### config.mk
export PLATFORM = asap7
export DESIGN_NAME = dh_shared_key_flat
export DESIGN_NICKNAME = d
export VERILOG_FILES = /design/src/rtl/dh_shared_key_pkg.sv /design/src/rtl/dh_shared_key_if.sv /design/src/rtl/dh_shared_key_mod_mul.sv /design/src/rtl/dh_shared_key.sv /design/src/flat_wrapper.sv
export SDC_FILE = /design/constraint.sdc
export NUM_CORES = 1
export LEC_CHECK = 0
export BUFFER_PORTS_ARGS = -buffer_cell BUFx2_ASAP7_75t_R
export CAP_MARGIN = 20
export CORE_MARGIN = 2
export CORE_UTILIZATION = 63
export CORNER = WC
export CTS_CLUSTER_DIAMETER = 10
export DETAILED_ROUTE_END_ITERATION = 16
export MAX_ROUTING_LAYER = M5
export PLACE_DENSITY = 0.85
export SETUP_SLACK_MARGIN = 30.0
export SLEW_MARGIN = 5
export SYNTH_ARGS = -nofsm -noshare
export SYNTH_HDL_FRONTEND = slang
export SYNTH_HIERARCHICAL = 1
export SYNTH_MINIMUM_KEEP_SIZE = 0
export SYNTH_SLANG_ARGS = --single-unit
### constraint.sdc
# times in ps, capacitances in fF
create_clock -name clk -period 2260 [get_ports clk]
set_input_delay 113 -clock clk [delete_from_list [all_inputs] [get_ports clk]]
set_output_delay 113 -clock clk [all_outputs]
set_load 3 [all_outputs]
### src/rtl/dh_shared_key_pkg.sv
// Shared types, default widths and the latency helper for the shared-key engine.
// The latency helper follows DH_CONST_TIME_EN so callers see the build's real timing.
package dh_pkg;

    localparam int DH_W     = 32;
    localparam int DH_EXP_W = 32;

    typedef enum logic [2:0] {
        IDLE = 3'd0,
        RED  = 3'd1,
        SQR  = 3'd2,
        MUL  = 3'd3,
        FIN  = 3'd4
    } dh_state_t;

    // Start edge to done pulse, in clock cycles, for a modulus p >= 2.
    function automatic int lat(input int w, input int exp_w, input logic [63:0] x);
        int ones;
        ones = 0;
        for (int k = 0; k < 64; k++) begin
            if ((k < exp_w) && x[k]) begin
                ones++;
            end
        end
`ifdef DH_CONST_TIME_EN
        ones = exp_w;
`endif
        return (w + 1) * (1 + exp_w + ones) + 2;
    endfunction

endpackage

### src/rtl/dh_shared_key_if.sv
// Request/result bundle between the key-exchange controller and the shared-key engine.
interface dh_shared_key_if
    import dh_pkg::*;
#(
    parameter int W     = DH_W,
    parameter int EXP_W = DH_EXP_W
) ();

    logic             start;
    logic [W-1:0]     r2;
    logic [EXP_W-1:0] x;
    logic [W-1:0]     p;
    logic             busy;
    logic             done;
    logic [W-1:0]     key;
    logic             err;

    modport master (
        output start, r2, x, p,
        input  busy, done, key, err
    );

    modport slave (
        input  start, r2, x, p,
        output busy, done, key, err
    );

endinterface

### src/rtl/dh_shared_key_mod_mul.sv
// Interleaved shift-add modular multiplier: res = a*b mod p in exactly W+1 cycles.
// Requires a < p; the accumulator carries two guard bits so 2*acc + a never overflows.
module dh_mod_mul
    import dh_pkg::*;
#(
    parameter int W = DH_W
) (
    input  logic         clk,
    input  logic         rst,
    input  logic         go,
    input  logic [W-1:0] a,
    input  logic [W-1:0] b,
    input  logic [W-1:0] p,
    output logic         rdy,
    output logic [W-1:0] res
);

    localparam int CW = $clog2(W + 1);

    logic [W+1:0]  acc_reg;
    logic [W-1:0]  a_reg;
    logic [W-1:0]  b_reg;
    logic [W-1:0]  p_reg;
    logic [CW-1:0] cnt_reg;
    logic          rdy_reg;

    logic [W+1:0]  sum_next;
    logic [W+1:0]  sub1_next;
    logic [W+1:0]  acc_next;
    logic [W+1:0]  p_wide;

    // 2*acc + a < 3p, so at most two conditional subtractions restore acc < p.
    always_comb begin
        p_wide    = {2'b00, p_reg};
        sum_next  = (acc_reg << 1) + (b_reg[W-1] ? {2'b00, a_reg} : '0);
        sub1_next = (sum_next >= p_wide) ? (sum_next - p_wide) : sum_next;
        acc_next  = (sub1_next >= p_wide) ? (sub1_next - p_wide) : sub1_next;
    end

    always_ff @(posedge clk or negedge rst) begin
        if (!rst) begin
            acc_reg <= '0;
            a_reg   <= '0;
            b_reg   <= '0;
            p_reg   <= '0;
            cnt_reg <= '0;
            rdy_reg <= 1'b0;
        end else if (go) begin
            acc_reg <= '0;
            a_reg   <= a;
            b_reg   <= b;
            p_reg   <= p;
            cnt_reg <= CW'(W);
            rdy_reg <= 1'b0;
        end else if (cnt_reg != '0) begin
            acc_reg <= acc_next;
            b_reg   <= b_reg << 1;
            cnt_reg <= cnt_reg - CW'(1);
            rdy_reg <= (cnt_reg == CW'(1));
        end else begin
            rdy_reg <= 1'b0;
        end
    end

    assign rdy = rdy_reg;
    assign res = acc_reg[W-1:0];

endmodule

### src/rtl/dh_shared_key.sv
// Shared secret K = r2^x mod p by MSB-first square-and-multiply over one time-shared multiplier.
// Build option DH_CONST_TIME_EN: always run the multiply step so latency does not depend on x.
module dh_shared_key
    import dh_pkg::*;
#(
    parameter int W     = DH_W,
    parameter int EXP_W = DH_EXP_W
) (
    input  logic            clk,
    input  logic            rst,
    dh_shared_key_if.slave  bus
);

    localparam int IW = (EXP_W > 1) ? $clog2(EXP_W) : 1;

    dh_state_t        state_reg;
    dh_state_t        state_next;

    logic [W-1:0]     acc_reg;
    logic [W-1:0]     acc_next;
    logic [W-1:0]     base_reg;
    logic [W-1:0]     p_reg;
    logic [EXP_W-1:0] x_reg;
    logic [IW-1:0]    i_reg;
    logic             bad_p_reg;
    logic [W-1:0]     key_reg;
    logic             err_reg;
    logic             done_reg;

    logic             accept;
    logic             bad_p_now;
    logic             bit_now;
    logic             last_bit;
    logic             dec_i;
    logic             busy;

    logic             mm_go;
    logic [W-1:0]     mm_a;
    logic [W-1:0]     mm_b;
    logic [W-1:0]     mm_p;
    logic             mm_rdy;
    logic [W-1:0]     mm_res;

    assign accept    = (state_reg == IDLE) && bus.start;
    assign bad_p_now = (bus.p < W'(2));
    assign bit_now   = x_reg[i_reg];
    assign last_bit  = (i_reg == '0);

    dh_mod_mul #(
        .W (W)
    ) u_mod_mul (
        .clk (clk),
        .rst (rst),
        .go  (mm_go),
        .a   (mm_a),
        .b   (mm_b),
        .p   (mm_p),
        .rdy (mm_rdy),
        .res (mm_res)
    );

    always_ff @(posedge clk or negedge rst) begin
        if (!rst) begin
            state_reg <= IDLE;
        end else begin
            state_reg <= state_next;
        end
    end

    always_comb begin
        state_next = state_reg;
        unique case (state_reg)
            IDLE: begin
                if (bus.start) begin
                    state_next = bad_p_now ? FIN : RED;
                end
            end
            RED: begin
                if (mm_rdy) begin
                    state_next = SQR;
                end
            end
            SQR: begin
                if (mm_rdy) begin
`ifdef DH_CONST_TIME_EN
                    state_next = MUL;
`else
                    if (bit_now) begin
                        state_next = MUL;
                    end else if (last_bit) begin
                        state_next = FIN;
                    end else begin
                        state_next = SQR;
                    end
`endif
                end
            end
            MUL: begin
                if (mm_rdy) begin
                    state_next = last_bit ? FIN : SQR;
                end
            end
            FIN: begin
                state_next = IDLE;
            end
            default: begin
                state_next = IDLE;
            end
        endcase
    end

    // The multiplier is launched on the same edge the FSM enters an operation state,
    // so its operands are the values the registers are about to take.
    always_comb begin
        busy     = (state_reg != IDLE);
        acc_next = acc_reg;
        unique case (state_reg)
            IDLE:    if (bus.start) acc_next = W'(1);
            SQR:     if (mm_rdy) acc_next = mm_res;
            MUL:     if (mm_rdy && bit_now) acc_next = mm_res;
            default: acc_next = acc_reg;
        endcase

        mm_go = (accept || mm_rdy) &&
                ((state_next == RED) || (state_next == SQR) || (state_next == MUL));
        dec_i = mm_rdy && (state_reg != RED) && (state_next == SQR);

        mm_a = acc_next;
        mm_b = acc_next;
        mm_p = p_reg;
        if (state_next == RED) begin
            mm_a = W'(1);
            mm_b = bus.r2;
            mm_p = bus.p;
        end else if (state_next == MUL) begin
            mm_b = base_reg;
        end
    end

    always_ff @(posedge clk or negedge rst) begin
        if (!rst) begin
            acc_reg   <= '0;
            base_reg  <= '0;
            p_reg     <= '0;
            x_reg     <= '0;
            i_reg     <= '0;
            bad_p_reg <= 1'b0;
            key_reg   <= '0;
            err_reg   <= 1'b0;
            done_reg  <= 1'b0;
        end else begin
            done_reg <= 1'b0;
            acc_reg  <= acc_next;
            if (accept) begin
                p_reg     <= bus.p;
                x_reg     <= bus.x;
                bad_p_reg <= bad_p_now;
                i_reg     <= IW'(EXP_W - 1);
                err_reg   <= 1'b0;
            end
            if ((state_reg == RED) && mm_rdy) begin
                base_reg <= mm_res;
            end
            if (dec_i) begin
                i_reg <= i_reg - IW'(1);
            end
            if (state_reg == FIN) begin
                done_reg <= 1'b1;
                err_reg  <= bad_p_reg;
                key_reg  <= bad_p_reg ? '0 : acc_reg;
            end
        end
    end

    assign bus.busy = busy;
    assign bus.done = done_reg;
    assign bus.key  = key_reg;
    assign bus.err  = err_reg;

endmodule

### src/flat_wrapper.sv
// flat-port wrapper written by rule: the top's interface ports become plain ports
module dh_shared_key_flat import dh_pkg::*;
#(
    parameter int W     = DH_W,
    parameter int EXP_W = DH_EXP_W
)
  (clk, rst, bus_start, bus_r2, bus_x, bus_p, bus_busy, bus_done, bus_key, bus_err);
  dh_shared_key_if #(.W(W), .EXP_W(EXP_W)) bus_i ();
  input  logic clk;
  input  logic rst;
  input wire logic [$bits(bus_i.start)-1:0] bus_start;
  input wire logic [$bits(bus_i.r2)-1:0] bus_r2;
  input wire logic [$bits(bus_i.x)-1:0] bus_x;
  input wire logic [$bits(bus_i.p)-1:0] bus_p;
  output wire logic [$bits(bus_i.busy)-1:0] bus_busy;
  output wire logic [$bits(bus_i.done)-1:0] bus_done;
  output wire logic [$bits(bus_i.key)-1:0] bus_key;
  output wire logic [$bits(bus_i.err)-1:0] bus_err;
  assign bus_i.start = bus_start;
  assign bus_i.r2 = bus_r2;
  assign bus_i.x = bus_x;
  assign bus_i.p = bus_p;
  assign bus_busy = bus_i.busy;
  assign bus_done = bus_i.done;
  assign bus_key = bus_i.key;
  assign bus_err = bus_i.err;
  dh_shared_key #(.W(W), .EXP_W(EXP_W)) u_core (.clk(clk), .rst(rst), .bus(bus_i));
endmodule
==> impl_results.md, run 1 <==
* Routed len/inst at 2.806 µm
* Worst setup path category: flip-flop to flip-flop
* Synth cell types at 50
* Tot Pwr at 255.1 µW
* Fin Hold WS at 5.426 ps
* Clock edge transition at the registers on the reported setup and hold paths at 24 ps
* Total negative slack at 0 ps
* Antenna Diode Count at 0
* Unrepaired setup endpoints after global routing: false
* Cell taking the most area after synthesis: DFFASRHQNx1_ASAP7_75t_R
* Result of the run: completed
* Worst-path fanout max at 33
* Max reg flops at 33
* NumNets Final at 3557
* TritonCTS clock tree: done
* Starting Density at 64.11%
* Longest Clk Path Bufs at 3
* Die Y-Extent at 29.49 µm
* Net Sw Frac at 28.87%
* Cell chosen for the clock root: BUFx8_ASAP7_75t_R
* Avg Vias per Cell at 8.686
* Per-instance average area after synthesis at 0.1268 µm²
* Placed cell area at 418.6 µm²
* Synthesized flop and latch total at 307
* Aggregate routed wire length at 10.39 mm
* Total of buffers placed on input and output ports at 133
* Clk sink count at 307
* Worst-case clock skew at 19.30 ps
* Gate Count Post-Synth at 3228
* Clock latency on the worst-skew pair at 143 ps
* Slew @ Worst Pin at 267.7 ps
* Boundary Pins at 134
* GPL Wtd Cong at 0.7729
* Power spent charging and discharging nets at 73.66 µW
* Async set-reset flop share out of synthesis at 100.0%
* Pleak at 6.086 µW
* Timing-limited maximum frequency at 496.2 MHz
* CTS HTree Levels at 1
* Die W at 29.49 µm
* Fraction of layout instances using a drive strength above 1 at 30.95%
* Cell internal power dissipation at 175.4 µW
* Top flip-flop cell by instance count after synthesis: DFFASRHQNx1_ASAP7_75t_R
* DPL Wire Length at 7.811 mm
* Number of warnings printed during yosys synthesis at 34
* Most common cell after layout, fill and taps aside: AO21x1_ASAP7_75t_R
* Largest vdd supply drop at 0.0005976 V
* Sequential power share at 45.5%
* Share of the clock period used by the worst path after layout at 89.17%
* Sequential-to-total area share from yosys stat at 28.42%
* Slew headroom at 16.36%
* Relative area change from synthesis to final layout at 5.808%
* Crit end category: flip-flop
* Detail Route Antenna Nets at 0
* Crit path required time at 2356 ps
* Share of Yosys cell area claimed by the top area cell type at 28.42%
* Total count of hold-check failures in the final report at 0
* Post-CTS Setup Repair Bufs at 0
* Worst path arrival time at 2111 ps
* Slowest-stage cell, CP: FAx1_ASAP7_75t_R
* Number of setup violations in the final report at 0
* Placement row count at 93
* Most frequent cell on the critical path: AO21x1_ASAP7_75t_R
* GRT Overall Usage at 17.84%
* Number of DRC markers after the initial detailed-route iteration at 1082
* Max-cap viol count at 0
* Post-layout instance area at 433.2 µm²
* Clock group share of total power at 43.9%
* Startpoint type of the worst setup path: flip-flop
* Netlist area before placement at 409.5 µm²
* Final Max Slew Viols at 0
* Cells taking the most area after synthesis: DFFASRHQNx1_ASAP7_75t_R 28%, AO21x1_ASAP7_75t_R 8.4%, XNOR2x2_ASAP7_75t_R 6.2%
* Combinational share of power at 10.6%
* Vias in the first global route at 28500
* Core region area at 638.6 µm²
* Hold Crit Class: input pin to flip-flop
* CTS buffer count at 22
* Longest individual stage delay on the worst path at 178 ps
* Via count of the routed design at 32170
* Commonest non-fill, non-tap cells in the layout: 393 x AO21x1_ASAP7_75t_R, 307 x DFFASRHQNx1_ASAP7_75t_R, 307 x TIEHIx1_ASAP7_75t_R
* Maximum number of pins on one net before global-route repair at 96
* Residual DRC at 0
* Post-route minimum period at 2015 ps
* Wire length of the first global-routing pass at 15.58 mm
* Overflow left after global routing at 0
* Count of TritonRoute iterations in the first routing pass at 4
* PD cells at 588.9 nW/µm²
* Die area at 869.8 µm²
[through the flow]
step,setup WS [ps],std cells,util (%)
2_1_floorplan,545.1,3533,-
3_3_place_gp,361.2,3620,65.54
3_5_place_dp,322.3,3620,65.54
4_1_cts,295.5,3685,67.46
5_1_grt,215.1,3703,67.84
6_report,244.7,3703,67.84
[cell usage after synthesis, types with 33 or more instances]
| master | instances |
|---|---|
| AND2x2_ASAP7_75t_R | 236 |
| AOI211x1_ASAP7_75t_R | 49 |
| OR2x2_ASAP7_75t_R | 61 |
| BUFx2_ASAP7_75t_R | 268 |
| OAI21x1_ASAP7_75t_R | 83 |
| MAJx2_ASAP7_75t_R | 49 |
| AND4x1_ASAP7_75t_R | 81 |
| AO21x1_ASAP7_75t_R | 393 |
| AO32x1_ASAP7_75t_R | 52 |
| INVx1_ASAP7_75t_R | 212 |
| OR4x1_ASAP7_75t_R | 78 |
| AOI21x1_ASAP7_75t_R | 42 |
| NAND2x1_ASAP7_75t_R | 153 |
| OR3x1_ASAP7_75t_R | 88 |
| AO221x1_ASAP7_75t_R | 33 |
| NOR2x1_ASAP7_75t_R | 249 |
| BUFx3_ASAP7_75t_R | 37 |
| AOI22x1_ASAP7_75t_R | 40 |
| OA21x2_ASAP7_75t_R | 110 |
| OA211x2_ASAP7_75t_R | 102 |
| XNOR2x2_ASAP7_75t_R | 158 |
| DFFASRHQNx1_ASAP7_75t_R | 307 |
| AND3x1_ASAP7_75t_R | 121 |
| XOR2x2_ASAP7_75t_R | 50 |
[timing repair]
action,CTS,global route
hold buffers,25,15
resized for setup,0,0
endpoints found under the hold margin,67,15
[per-layer routing]
layer / track usage, % / part of all wire [%] / wire length (µm) / up-vias
M1: - / - / - / 11470
M3: 30.17 / 52 / 5455 / 2966
M7: - / 0 / 0 / -
M2: 29.37 / 29 / 3018 / 17410
M5: 3.223 / 3.7 / 388 / 0
M6: - / 0 / 0 / 0
M4: 3.521 / 15 / 1529 / 324
[cells by family (layout without fill, tap and decap cells)]
| family | count (synthesis) | count (layout) | synth area share, % |
|---|---|---|---|
| adders and majority gates | 53 | 53 | 1.770 |
| xor gates and xnor gates | 211 | 211 | 8.275 |
| AOI/OAI and AO/OA | 996 | 996 | 27.69 |
| and+or+nand+nor | 1134 | 1134 | 25.73 |
| DFF | 307 | 307 | 28.42 |
| buffers and inverters | 525 | 462 | 8.086 |
| other | 2 | 307 | 0.02136 |
[power groups by stage]
stage	Combinational [µW]	Sequential (µW)	Clock, µW
floorplan	19.2	118	0
global placement	24.6	118	0
detailed placement	24.9	118	0
CTS	25.7	116	112
global route	28.1	116	116
finish	27.1	116	112
[worst max-delay path: cells and delay by family (launching register included)]
family	cells	cell delay, ps
AOI/OAI and AO/OA	12	714
adders and majority gates	6	422
and+or+nand+nor	6	390
buffers and inverters	5	318
DFF	1	99
[area by class of cell]
type,count,area [µm²]
multi-input combinational,2394,259.9
fill,3163,205.4
sequential,307,116.4
timing repair buffer,210,16.97
tie,307,13.43
inverter,212,9.346
clock buffer,25,6.838
tap,233,6.794
clock inverter,15,3.587
[final timing paths]
kind | cells after the start | endpoint | slack (ps) | from
hold reg to reg | 1 | u_core/bus.key[28]$_DFFE_PN0P_ | 81 | u_core/bus.key[28]$_DFFE_PN0P_
setup / recovery | 29 | u_core/u_mod_mul/acc_reg[13]$_DFFE_PN0P_ | 245 | u_core/u_mod_mul/b_reg[31]$_DFFE_PN0P_
hold / removal | 2 | u_core/p_reg[1]$_DFFE_PN0P_ | 5 | bus_p[1]
min in group asynchronous | 2 | u_core/x_reg[17]$_DFFE_PN0P_ | 10 | rst
setup reg to reg | 29 | u_core/u_mod_mul/acc_reg[13]$_DFFE_PN0P_ | 245 | u_core/u_mod_mul/b_reg[31]$_DFFE_PN0P_
max in group asynchronous | 4 | u_core/u_mod_mul/p_reg[22]$_DFFE_PN0P_ | 2000 | rst
Note: power is estimated with default switching activity, not from simulation.
==> inputs of run 2 (changes only) <==
==> constraint.sdc (replaced) <==
# times in ps, capacitances in fF
create_clock -name clk -period 2090 [get_ports clk]
set_input_delay 104.5 -clock clk [delete_from_list [all_inputs] [get_ports clk]]
set_output_delay 104.5 -clock clk [all_outputs]
set_load 3 [all_outputs]
==> run 2 against run 1 <==
The flow now finishes with violations (negative hold slack). Critical path depth stayed put. Clock power is 14% higher. Clock skew is 1.1 ps lower. Global-route usage hardly changed. Non-clock buffer count is 24 higher. First-iteration DRC count is 10% higher. Routed wire length is 0.63% lower. Clock-buffer cell count is 5 higher. Critical endpoint is now u_core/u_mod_mul/acc_reg[29]$_DFFE_PN0P_. Largest cell class unchanged.
==> impl_results.md, run 2 (same netlist as run 1, synthesis figures left out) <==
* Clock edge transition at the registers on the reported setup and hold paths at 25 ps (about the same)
* GPL Wtd Cong at 0.7434 (-3.8%)
* Total count of hold-check failures in the final report at 1 (+1)
* Fill cell total of the finished layout at 3208 (+1.4%)
* Instance count on the critical path at 29 (unchanged)
* Relative area change from synthesis to final layout at 6.071%
* Number of setup violations in the final report at 0 (unchanged)
* Slew headroom at 14.98% (-1.4 points)
* Slowest-stage cell, CP: FAx1_ASAP7_75t_R
* Worst R2R Start: u_core/u_mod_mul/b_reg[31]$_DFFE_PN0P_
* Die Y-Extent at 29.49 µm (unchanged)
* Final Max Slew Viols at 0 (unchanged)
* Worst-case clock skew at 18.23 ps (-1.072 ps)
* Total negative slack at 0 ps (unchanged)
* Worst-path fanout max at 30 (-9.1%)
* Via count of the routed design at 32310 (+0.46%)
* Post-placement setup slack at 202.8 ps (-119.6 ps)
* Worst-case reg-to-reg path depth at 29 (unchanged)
* Clock latency on the worst-skew pair at 145 ps (about the same)
* Clk sink count at 307 (unchanged)
* Cell family with most CP delay: compound AO/OA/AOI/OAI gates
* Share of the clock period used by the worst path after layout at 92.41% (+3.2 points)
* Detail Route Antenna Nets at 0 (unchanged)
* Worst reg2reg setup slack at 159 ps (-86 ps)
* PD cells at 650.5 nW/µm² (+10%)
* Die area at 869.8 µm² (unchanged)
* Longest Clk Path Bufs at 3 (unchanged)
* Wire length of the first global-routing pass at 15.58 mm (about the same)
* GRT Overall Usage at 17.84% (about the same)
* Commonest non-fill, non-tap cells in the layout: 393 x AO21x1_ASAP7_75t_R, 307 x DFFASRHQNx1_ASAP7_75t_R, 307 x TIEHIx1_ASAP7_75t_R
* Post-route minimum period at 1931 ps (-83.87 ps)
* First element of the critical path: u_core/u_mod_mul/b_reg[31]$_DFFE_PN0P_
* Residual DRC at 0 (unchanged)
* Placement row count at 93 (unchanged)
* Cell chosen for the clock root: BUFx8_ASAP7_75t_R
* Crit path required time at 2192 ps (-164 ps)
* Number of resized instances in the post-cts repair step at 0 (unchanged)
* Endpoint of the worst setup timing path: u_core/u_mod_mul/acc_reg[29]$_DFFE_PN0P_
* Violations in the final reports: negative hold slack
* Pleak at 6.111 µW (+0.41%)
* Core region area at 638.6 µm² (unchanged)
* Worst setup path category: flip-flop to flip-flop
* Slew @ Worst Pin at 272.1 ps (+4.410 ps)
* Fin Hold WS at -0.4529 ps (-5.879 ps)
* Count of TritonRoute iterations in the first routing pass at 5 (+1)
* Antenna Diode Count at 0 (unchanged)
* Unrepaired setup endpoints after global routing: false
* Max reg flops at 33 (unchanged)
* Aggregate routed wire length at 10.33 mm (-0.63%)
* Boundary Pins at 134 (unchanged)
* Most frequent cell on the critical path: AO21x1_ASAP7_75t_R
* Max-cap viol count at 0 (unchanged)
* Starting Density at 64.11% (unchanged)
* DPL Wire Length at 7.884 mm (+0.93%)
* Total of buffers placed on input and output ports at 133 (unchanged)
* Final Non-Filler Cells at 3727 (+0.65%)
* TritonCTS clock tree: done
* CTS HTree Levels at 1 (unchanged)
* Maximum number of pins on one net before global-route repair at 95 (-1.0%)
* Setup ws final at 158.6 ps (-86.13 ps)
* Timing-limited maximum frequency at 517.8 MHz (+4.3%)
* Count of buffer and inverter cells on the critical path at 4 (-1)
* Startpoint type of the worst setup path: flip-flop
* Worst R2R End: u_core/u_mod_mul/acc_reg[29]$_DFFE_PN0P_
* Worst path arrival time at 2034 ps (-78 ps)
* Vias in the first global route at 28610 (+0.37%)
* Avg Vias per Cell at 8.670 (-0.19%)
* Result of the run: complete, but fails checks
* Most common cell after layout, fill and taps aside: AO21x1_ASAP7_75t_R
* NumNets Final at 3582 (+0.70%)
* CTS buffer count at 23 (+4.5%)
* Crit end category: flip-flop
* Fraction of layout instances using a drive strength above 1 at 31.43% (+0.47 points)
* Number of DRC markers after the initial detailed-route iteration at 1190 (+10%)
* Die W at 29.49 µm (unchanged)
* Longest individual stage delay on the worst path at 175 ps (-3 ps)
* Total placed cells including tap cells at 3630 (+0.28%)
* Largest vdd supply drop at 0.0005479 V (-8.3%)
* Routed len/inst at 2.771 µm (-1.3%)
* Hold Crit Class: input pin to async pin
* Overflow left after global routing at 0 (unchanged)
-- run 2: power breakdown --
group          internal, µW  switching (µW)  leakage (µW)
logic                  11.4            12.0          5.09
clock network          68.8            59.4         0.208
registers               118            6.92         0.814
total                   198            78.2          6.11
-- run 2: metal layers --
layer  GRT usage, %  wire [µm]  share of wire [%]
M7                -          0                  0
M6                -          0                  0
M5            3.041        364                3.5
M4            3.211       1581                 15
M3            29.70       5337                 52
M2            30.42       3043                 29
-- run 2: worst min path at each step --
stage / cells past startpoint / from / slack [ps] / endpoint
after floorplan: 0 / rst / 76 / u_core/acc_reg[0]$_DFF_PN0_
after global placement: 1 / u_core/bus.key[27]$_DFFE_PN0P_ / 82 / u_core/bus.key[27]$_DFFE_PN0P_
after detailed placement: 1 / u_core/bus.key[29]$_DFFE_PN0P_ / 83 / u_core/bus.key[29]$_DFFE_PN0P_
after CTS: 3 / bus_x[30] / 4 / u_core/x_reg[30]$_DFFE_PN0P_
after global routing: 3 / bus_x[30] / 4 / u_core/x_reg[30]$_DFFE_PN0P_
final: 2 / rst / -0.5 / u_core/x_reg[21]$_DFFE_PN0P_
-- run 2: per-stage QoR --
stage | utilization, % | instance area (µm²) | power (µW)
after global placement | 65.65 | 419.3 | 154.0
after global routing | 68.01 | 434.3 | 288.5
after CTS | 68.01 | 434.3 | 281.5
final | 68.01 | 434.3 | 282.5
after detailed placement | 65.65 | 419.3 | 154.5
after floorplan | - | 422.8 | 147.5
-- run 2: area by class of cell --
class	instances	area [µm²]	area share, %
flip-flops and latches	307	116.4	26.80
clock inverters	10	2.770	0.6378
multi-input cells	2394	259.9	59.84
repair buffers	234	17.58	4.048
tie cells	307	13.43	3.092
well taps	233	6.794	1.564
clock buffers	30	8.121	1.870
inverters	212	9.346	2.152
-- run 2: what timing repair did --
item                                    in CTS  in global routing
setup buffers                                0                  0
endpoints found under the setup margin       0                  0
hold buffers                                57                  0
endpoints found under the hold margin      107                  0
==> inputs of run 3 (changes only) <==
--- a/config.mk
+++ b/config.mk
@@ -5,6 +5,7 @@
 export SDC_FILE = /design/constraint.sdc
 export NUM_CORES = 1
 export LEC_CHECK = 0
+export ABC_CLOCK_PERIOD_IN_PS = 2090
 export BUFFER_PORTS_ARGS = -buffer_cell BUFx2_ASAP7_75t_R
 export CAP_MARGIN = 20
 export CORE_MARGIN = 2
==> constraint.sdc (replaced) <==
# times in ps, capacitances in fF
create_clock -name clk -period 2090 [get_ports clk]
set_input_delay 209 -clock clk [delete_from_list [all_inputs] [get_ports clk]]
set_output_delay 209 -clock clk [all_outputs]
set_load 3 [all_outputs]
==> run 3 against run 2 <==
The flow now finishes without violations. Maximum frequency down 3.0%. Highest routed layer unchanged. Combinational power down 5%. Largest power group is now registers. Critical path type unchanged. Flip-flop and latch count unchanged. Routed wire length down 0.12%. Clock power down 10%. Utilization down 1.0 points. Die area unchanged.
==> impl_results.md, run 3 (same netlist as run 1, synthesis figures left out) <==
* GRT Overall Usage at 17.73% (-0.10 points)
* Startpoint type of the worst setup path: flip-flop
* Crit path required time at 2191 ps (about the same)
* Cell internal power dissipation at 188.3 µW (-5.0%)
* Longest individual stage delay on the worst path at 184 ps (+9 ps)
* Routed len/inst at 2.816 µm (+1.7%)
* Starting Density at 64.11% (unchanged)
* GPL Wtd Cong at 0.7467 (+0.44%)
* Largest vdd supply drop at 0.0005679 V (+3.7%)
* Die W at 29.49 µm (unchanged)
* DPL Wire Length at 7.918 mm (+0.44%)
* Total negative slack at 0 ps (unchanged)
* Total of buffers placed on input and output ports at 133 (unchanged)
* Die area at 869.8 µm² (unchanged)
* Net Sw Frac at 27.37% (-0.32 points)
* Clock group share of total power at 42.9% (-2.5 points)
* M3 track utilization from global routing at 29.37% (-0.33 points)
* Fraction of layout instances using a drive strength above 1 at 30.13% (-1.3 points)
* Worst-case reg-to-reg path depth at 30 (+3.4%)
* Worst path arrival time at 2092 ps (+59 ps)
* Startpoint of the worst hold path: u_core/bus.key[12]$_DFFE_PN0P_
* Maximum number of pins on one net before global-route repair at 93 (-2.1%)
* Cell chosen for the clock root: BUFx8_ASAP7_75t_R
* Clk sink count at 307 (unchanged)
* Final Max Slew Viols at 0 (unchanged)
* Worst-case clock skew at 16.27 ps (-1.961 ps)
* Worst R2R Start: u_core/u_mod_mul/b_reg[31]$_DFFE_PN0P_
* Max-cap viol count at 0 (unchanged)
* Combinational share of power at 10.1% (about the same)
* Core region area at 638.6 µm² (unchanged)
* Number of DRC markers after the initial detailed-route iteration at 1167 (-1.9%)
* PD cells at 625.3 nW/µm² (-3.9%)
* Boundary Pins at 134 (unchanged)
* Post-route minimum period at 1991 ps (+60.04 ps)
* Crit end category: flip-flop
* Post-placement setup slack at 159.8 ps (-42.93 ps)
* Pleak at 6.019 µW (-1.5%)
* Share of the clock period used by the worst path after layout at 95.29% (+2.9 points)
* Worst R2R End: u_core/u_mod_mul/acc_reg[29]$_DFFE_PN0P_
* Number of setup violations in the final report at 0 (unchanged)
* Number of resized instances in the post-cts repair step at 0 (unchanged)
* Overflow left after global routing at 0 (unchanged)
* Clock latency on the worst-skew pair at 140 ps (-5 ps)
* Global-route track usage on M4 at 2.645% (-0.57 points)
* Placement row count at 93 (unchanged)
* Antenna Diode Count at 0 (unchanged)
* Hold-fix buffer count after cts at 0 (-100%)
* Setup ws final at 98.53 ps (-60.04 ps)
* Unrepaired setup endpoints after global routing: false
* Avg Vias per Cell at 8.787 (+1.3%)
* NumNets Final at 3519 (-1.8%)
* Vias in the first global route at 28280 (-1.2%)
* Slew headroom at 16.72% (+1.7 points)
* Clock edge transition at the registers on the reported setup and hold paths at 26 ps (about the same)
* Worst setup path category: flip-flop to flip-flop
* Count of TritonRoute iterations in the first routing pass at 5 (unchanged)
* Residual DRC at 0 (unchanged)
* Total count of hold-check failures in the final report at 0 (-1)
* Worst-path fanout max at 30 (unchanged)
* GR Layer Usage M2 at 30.57% (+0.15 points)
* Timing-limited maximum frequency at 502.1 MHz (-3.0%)
* Endpoint of the worst setup timing path: u_core/u_mod_mul/acc_reg[29]$_DFFE_PN0P_
* Sequential power share at 47.0% (+2.5 points)
* Detail Route Antenna Nets at 0 (unchanged)
* Aggregate routed wire length at 10.31 mm (-0.12%)
* Fill cell total of the finished layout at 3199 (-0.28%)
* Longest Clk Path Bufs at 3 (unchanged)
* Slowest-stage cell, CP: FAx1_ASAP7_75t_R
* Worst reg2reg setup slack at 99 ps (-60 ps)
* Hold Crit Class: flip-flop to flip-flop
* Most common cell after layout, fill and taps aside: AO21x1_ASAP7_75t_R
* Commonest non-fill, non-tap cells in the layout: 393 x AO21x1_ASAP7_75t_R, 307 x DFFASRHQNx1_ASAP7_75t_R, 307 x TIEHIx1_ASAP7_75t_R
* Worst hold path stage count at 1
* Wire length of the first global-routing pass at 15.45 mm (-0.81%)
* Busiest layer in global routing: M2
* Relative area change from synthesis to final layout at 4.472%
* Slew @ Worst Pin at 266.5 ps (-5.567 ps)
* Die Y-Extent at 29.49 µm (unchanged)
* CTS buffer count at 21 (-8.7%)
* First element of the critical path: u_core/u_mod_mul/b_reg[31]$_DFFE_PN0P_
* Via count of the routed design at 32180 (-0.42%)
* CTS HTree Levels at 1 (unchanged)
* Power spent charging and discharging nets at 73.22 µW (-6.4%)
* Most frequent cell on the critical path: AO21x1_ASAP7_75t_R
* Result of the run: completed
* TritonCTS clock tree: done
* Post-CTS Setup Repair Bufs at 0 (unchanged)
* Max reg flops at 33 (unchanged)
==> run 3: changes by cell type in the layout (fill, tap and decap cells not counted), sizes merged <==
cell,delta
BUF,-65
CKINVDC,-4
INV,+4
==> run 3: metal layers <==
| metal | wire, µm | vias up |
|---|---|---|
| M1 | - | 11390 |
| M2 | 3059 | 17390 |
| M3 | 5281 | 3066 |
| M4 | 1551 | 341 |
| M5 | 422 | 0 |
| M6 | 0 | 0 |
| M7 | 0 | - |
==> run 3: power groups by stage <==
stage / registers (µW) / logic, µW / clock network, µW
after floorplan: 127 / 20.4 / 0
after global placement: 128 / 26.2 / 0
after detailed placement: 128 / 26.5 / 0
after CTS: 126 / 26.7 / 115
after global routing: 126 / 28.3 / 119
final: 126 / 27.1 / 115
==> run 3: worst max-delay path, delay by kind of cell (launching register included) <==
| kind | cells | cell delay [ps] |
|---|---|---|
| AND/OR/NAND/NOR | 7 | 445 |
| flip-flops | 1 | 166 |
| adder cells (fa/ha/maj) | 6 | 414 |
| buffers and inverters | 5 | 317 |
| AO/OA/AOI/OAI | 12 | 594 |
==> run 3: how the worst min path moves through the flow <==
| stage | slack, ps | to |
|---|---|---|
| 5_1_grt | 84 | u_core/bus.key[15]$_DFFE_PN0P_ |
| 3_3_place_gp | 82 | u_core/bus.key[27]$_DFFE_PN0P_ |
| 3_5_place_dp | 83 | u_core/bus.key[15]$_DFFE_PN0P_ |
| 2_1_floorplan | 79 | u_core/bus.key[10]$_DFFE_PN0P_ |
| 6_report | 82 | u_core/bus.key[12]$_DFFE_PN0P_ |
| 4_1_cts | 83 | u_core/bus.key[15]$_DFFE_PN0P_ |
==> run 3: metrics by stage <==
stage          hold WS (ps)  std cells  util [%]  area, µm²  power [µW]
2_1_floorplan         79.06       3533         -      422.8       147.5
3_3_place_gp          81.95       3626     65.61      419.0       153.9
3_5_place_dp          82.81       3626     65.61      419.0       154.5
4_1_cts               82.50       3662     66.98      427.8       266.9
5_1_grt               83.98       3662     66.98      427.8       273.2
6_report              82.17       3662     66.98      427.8       267.5
==> run 3: final cells by class <==
type	count	area, µm²	share of cell area [%]
multi-input cells	2394	259.9	60.76
flip-flops and latches	307	116.4	27.21
tie cells	307	13.43	3.139
repair buffers	173	13.14	3.071
inverters	212	9.346	2.185
clock buffers	26	7.203	1.684
well taps	233	6.794	1.588
clock inverters	10	1.589	0.3715
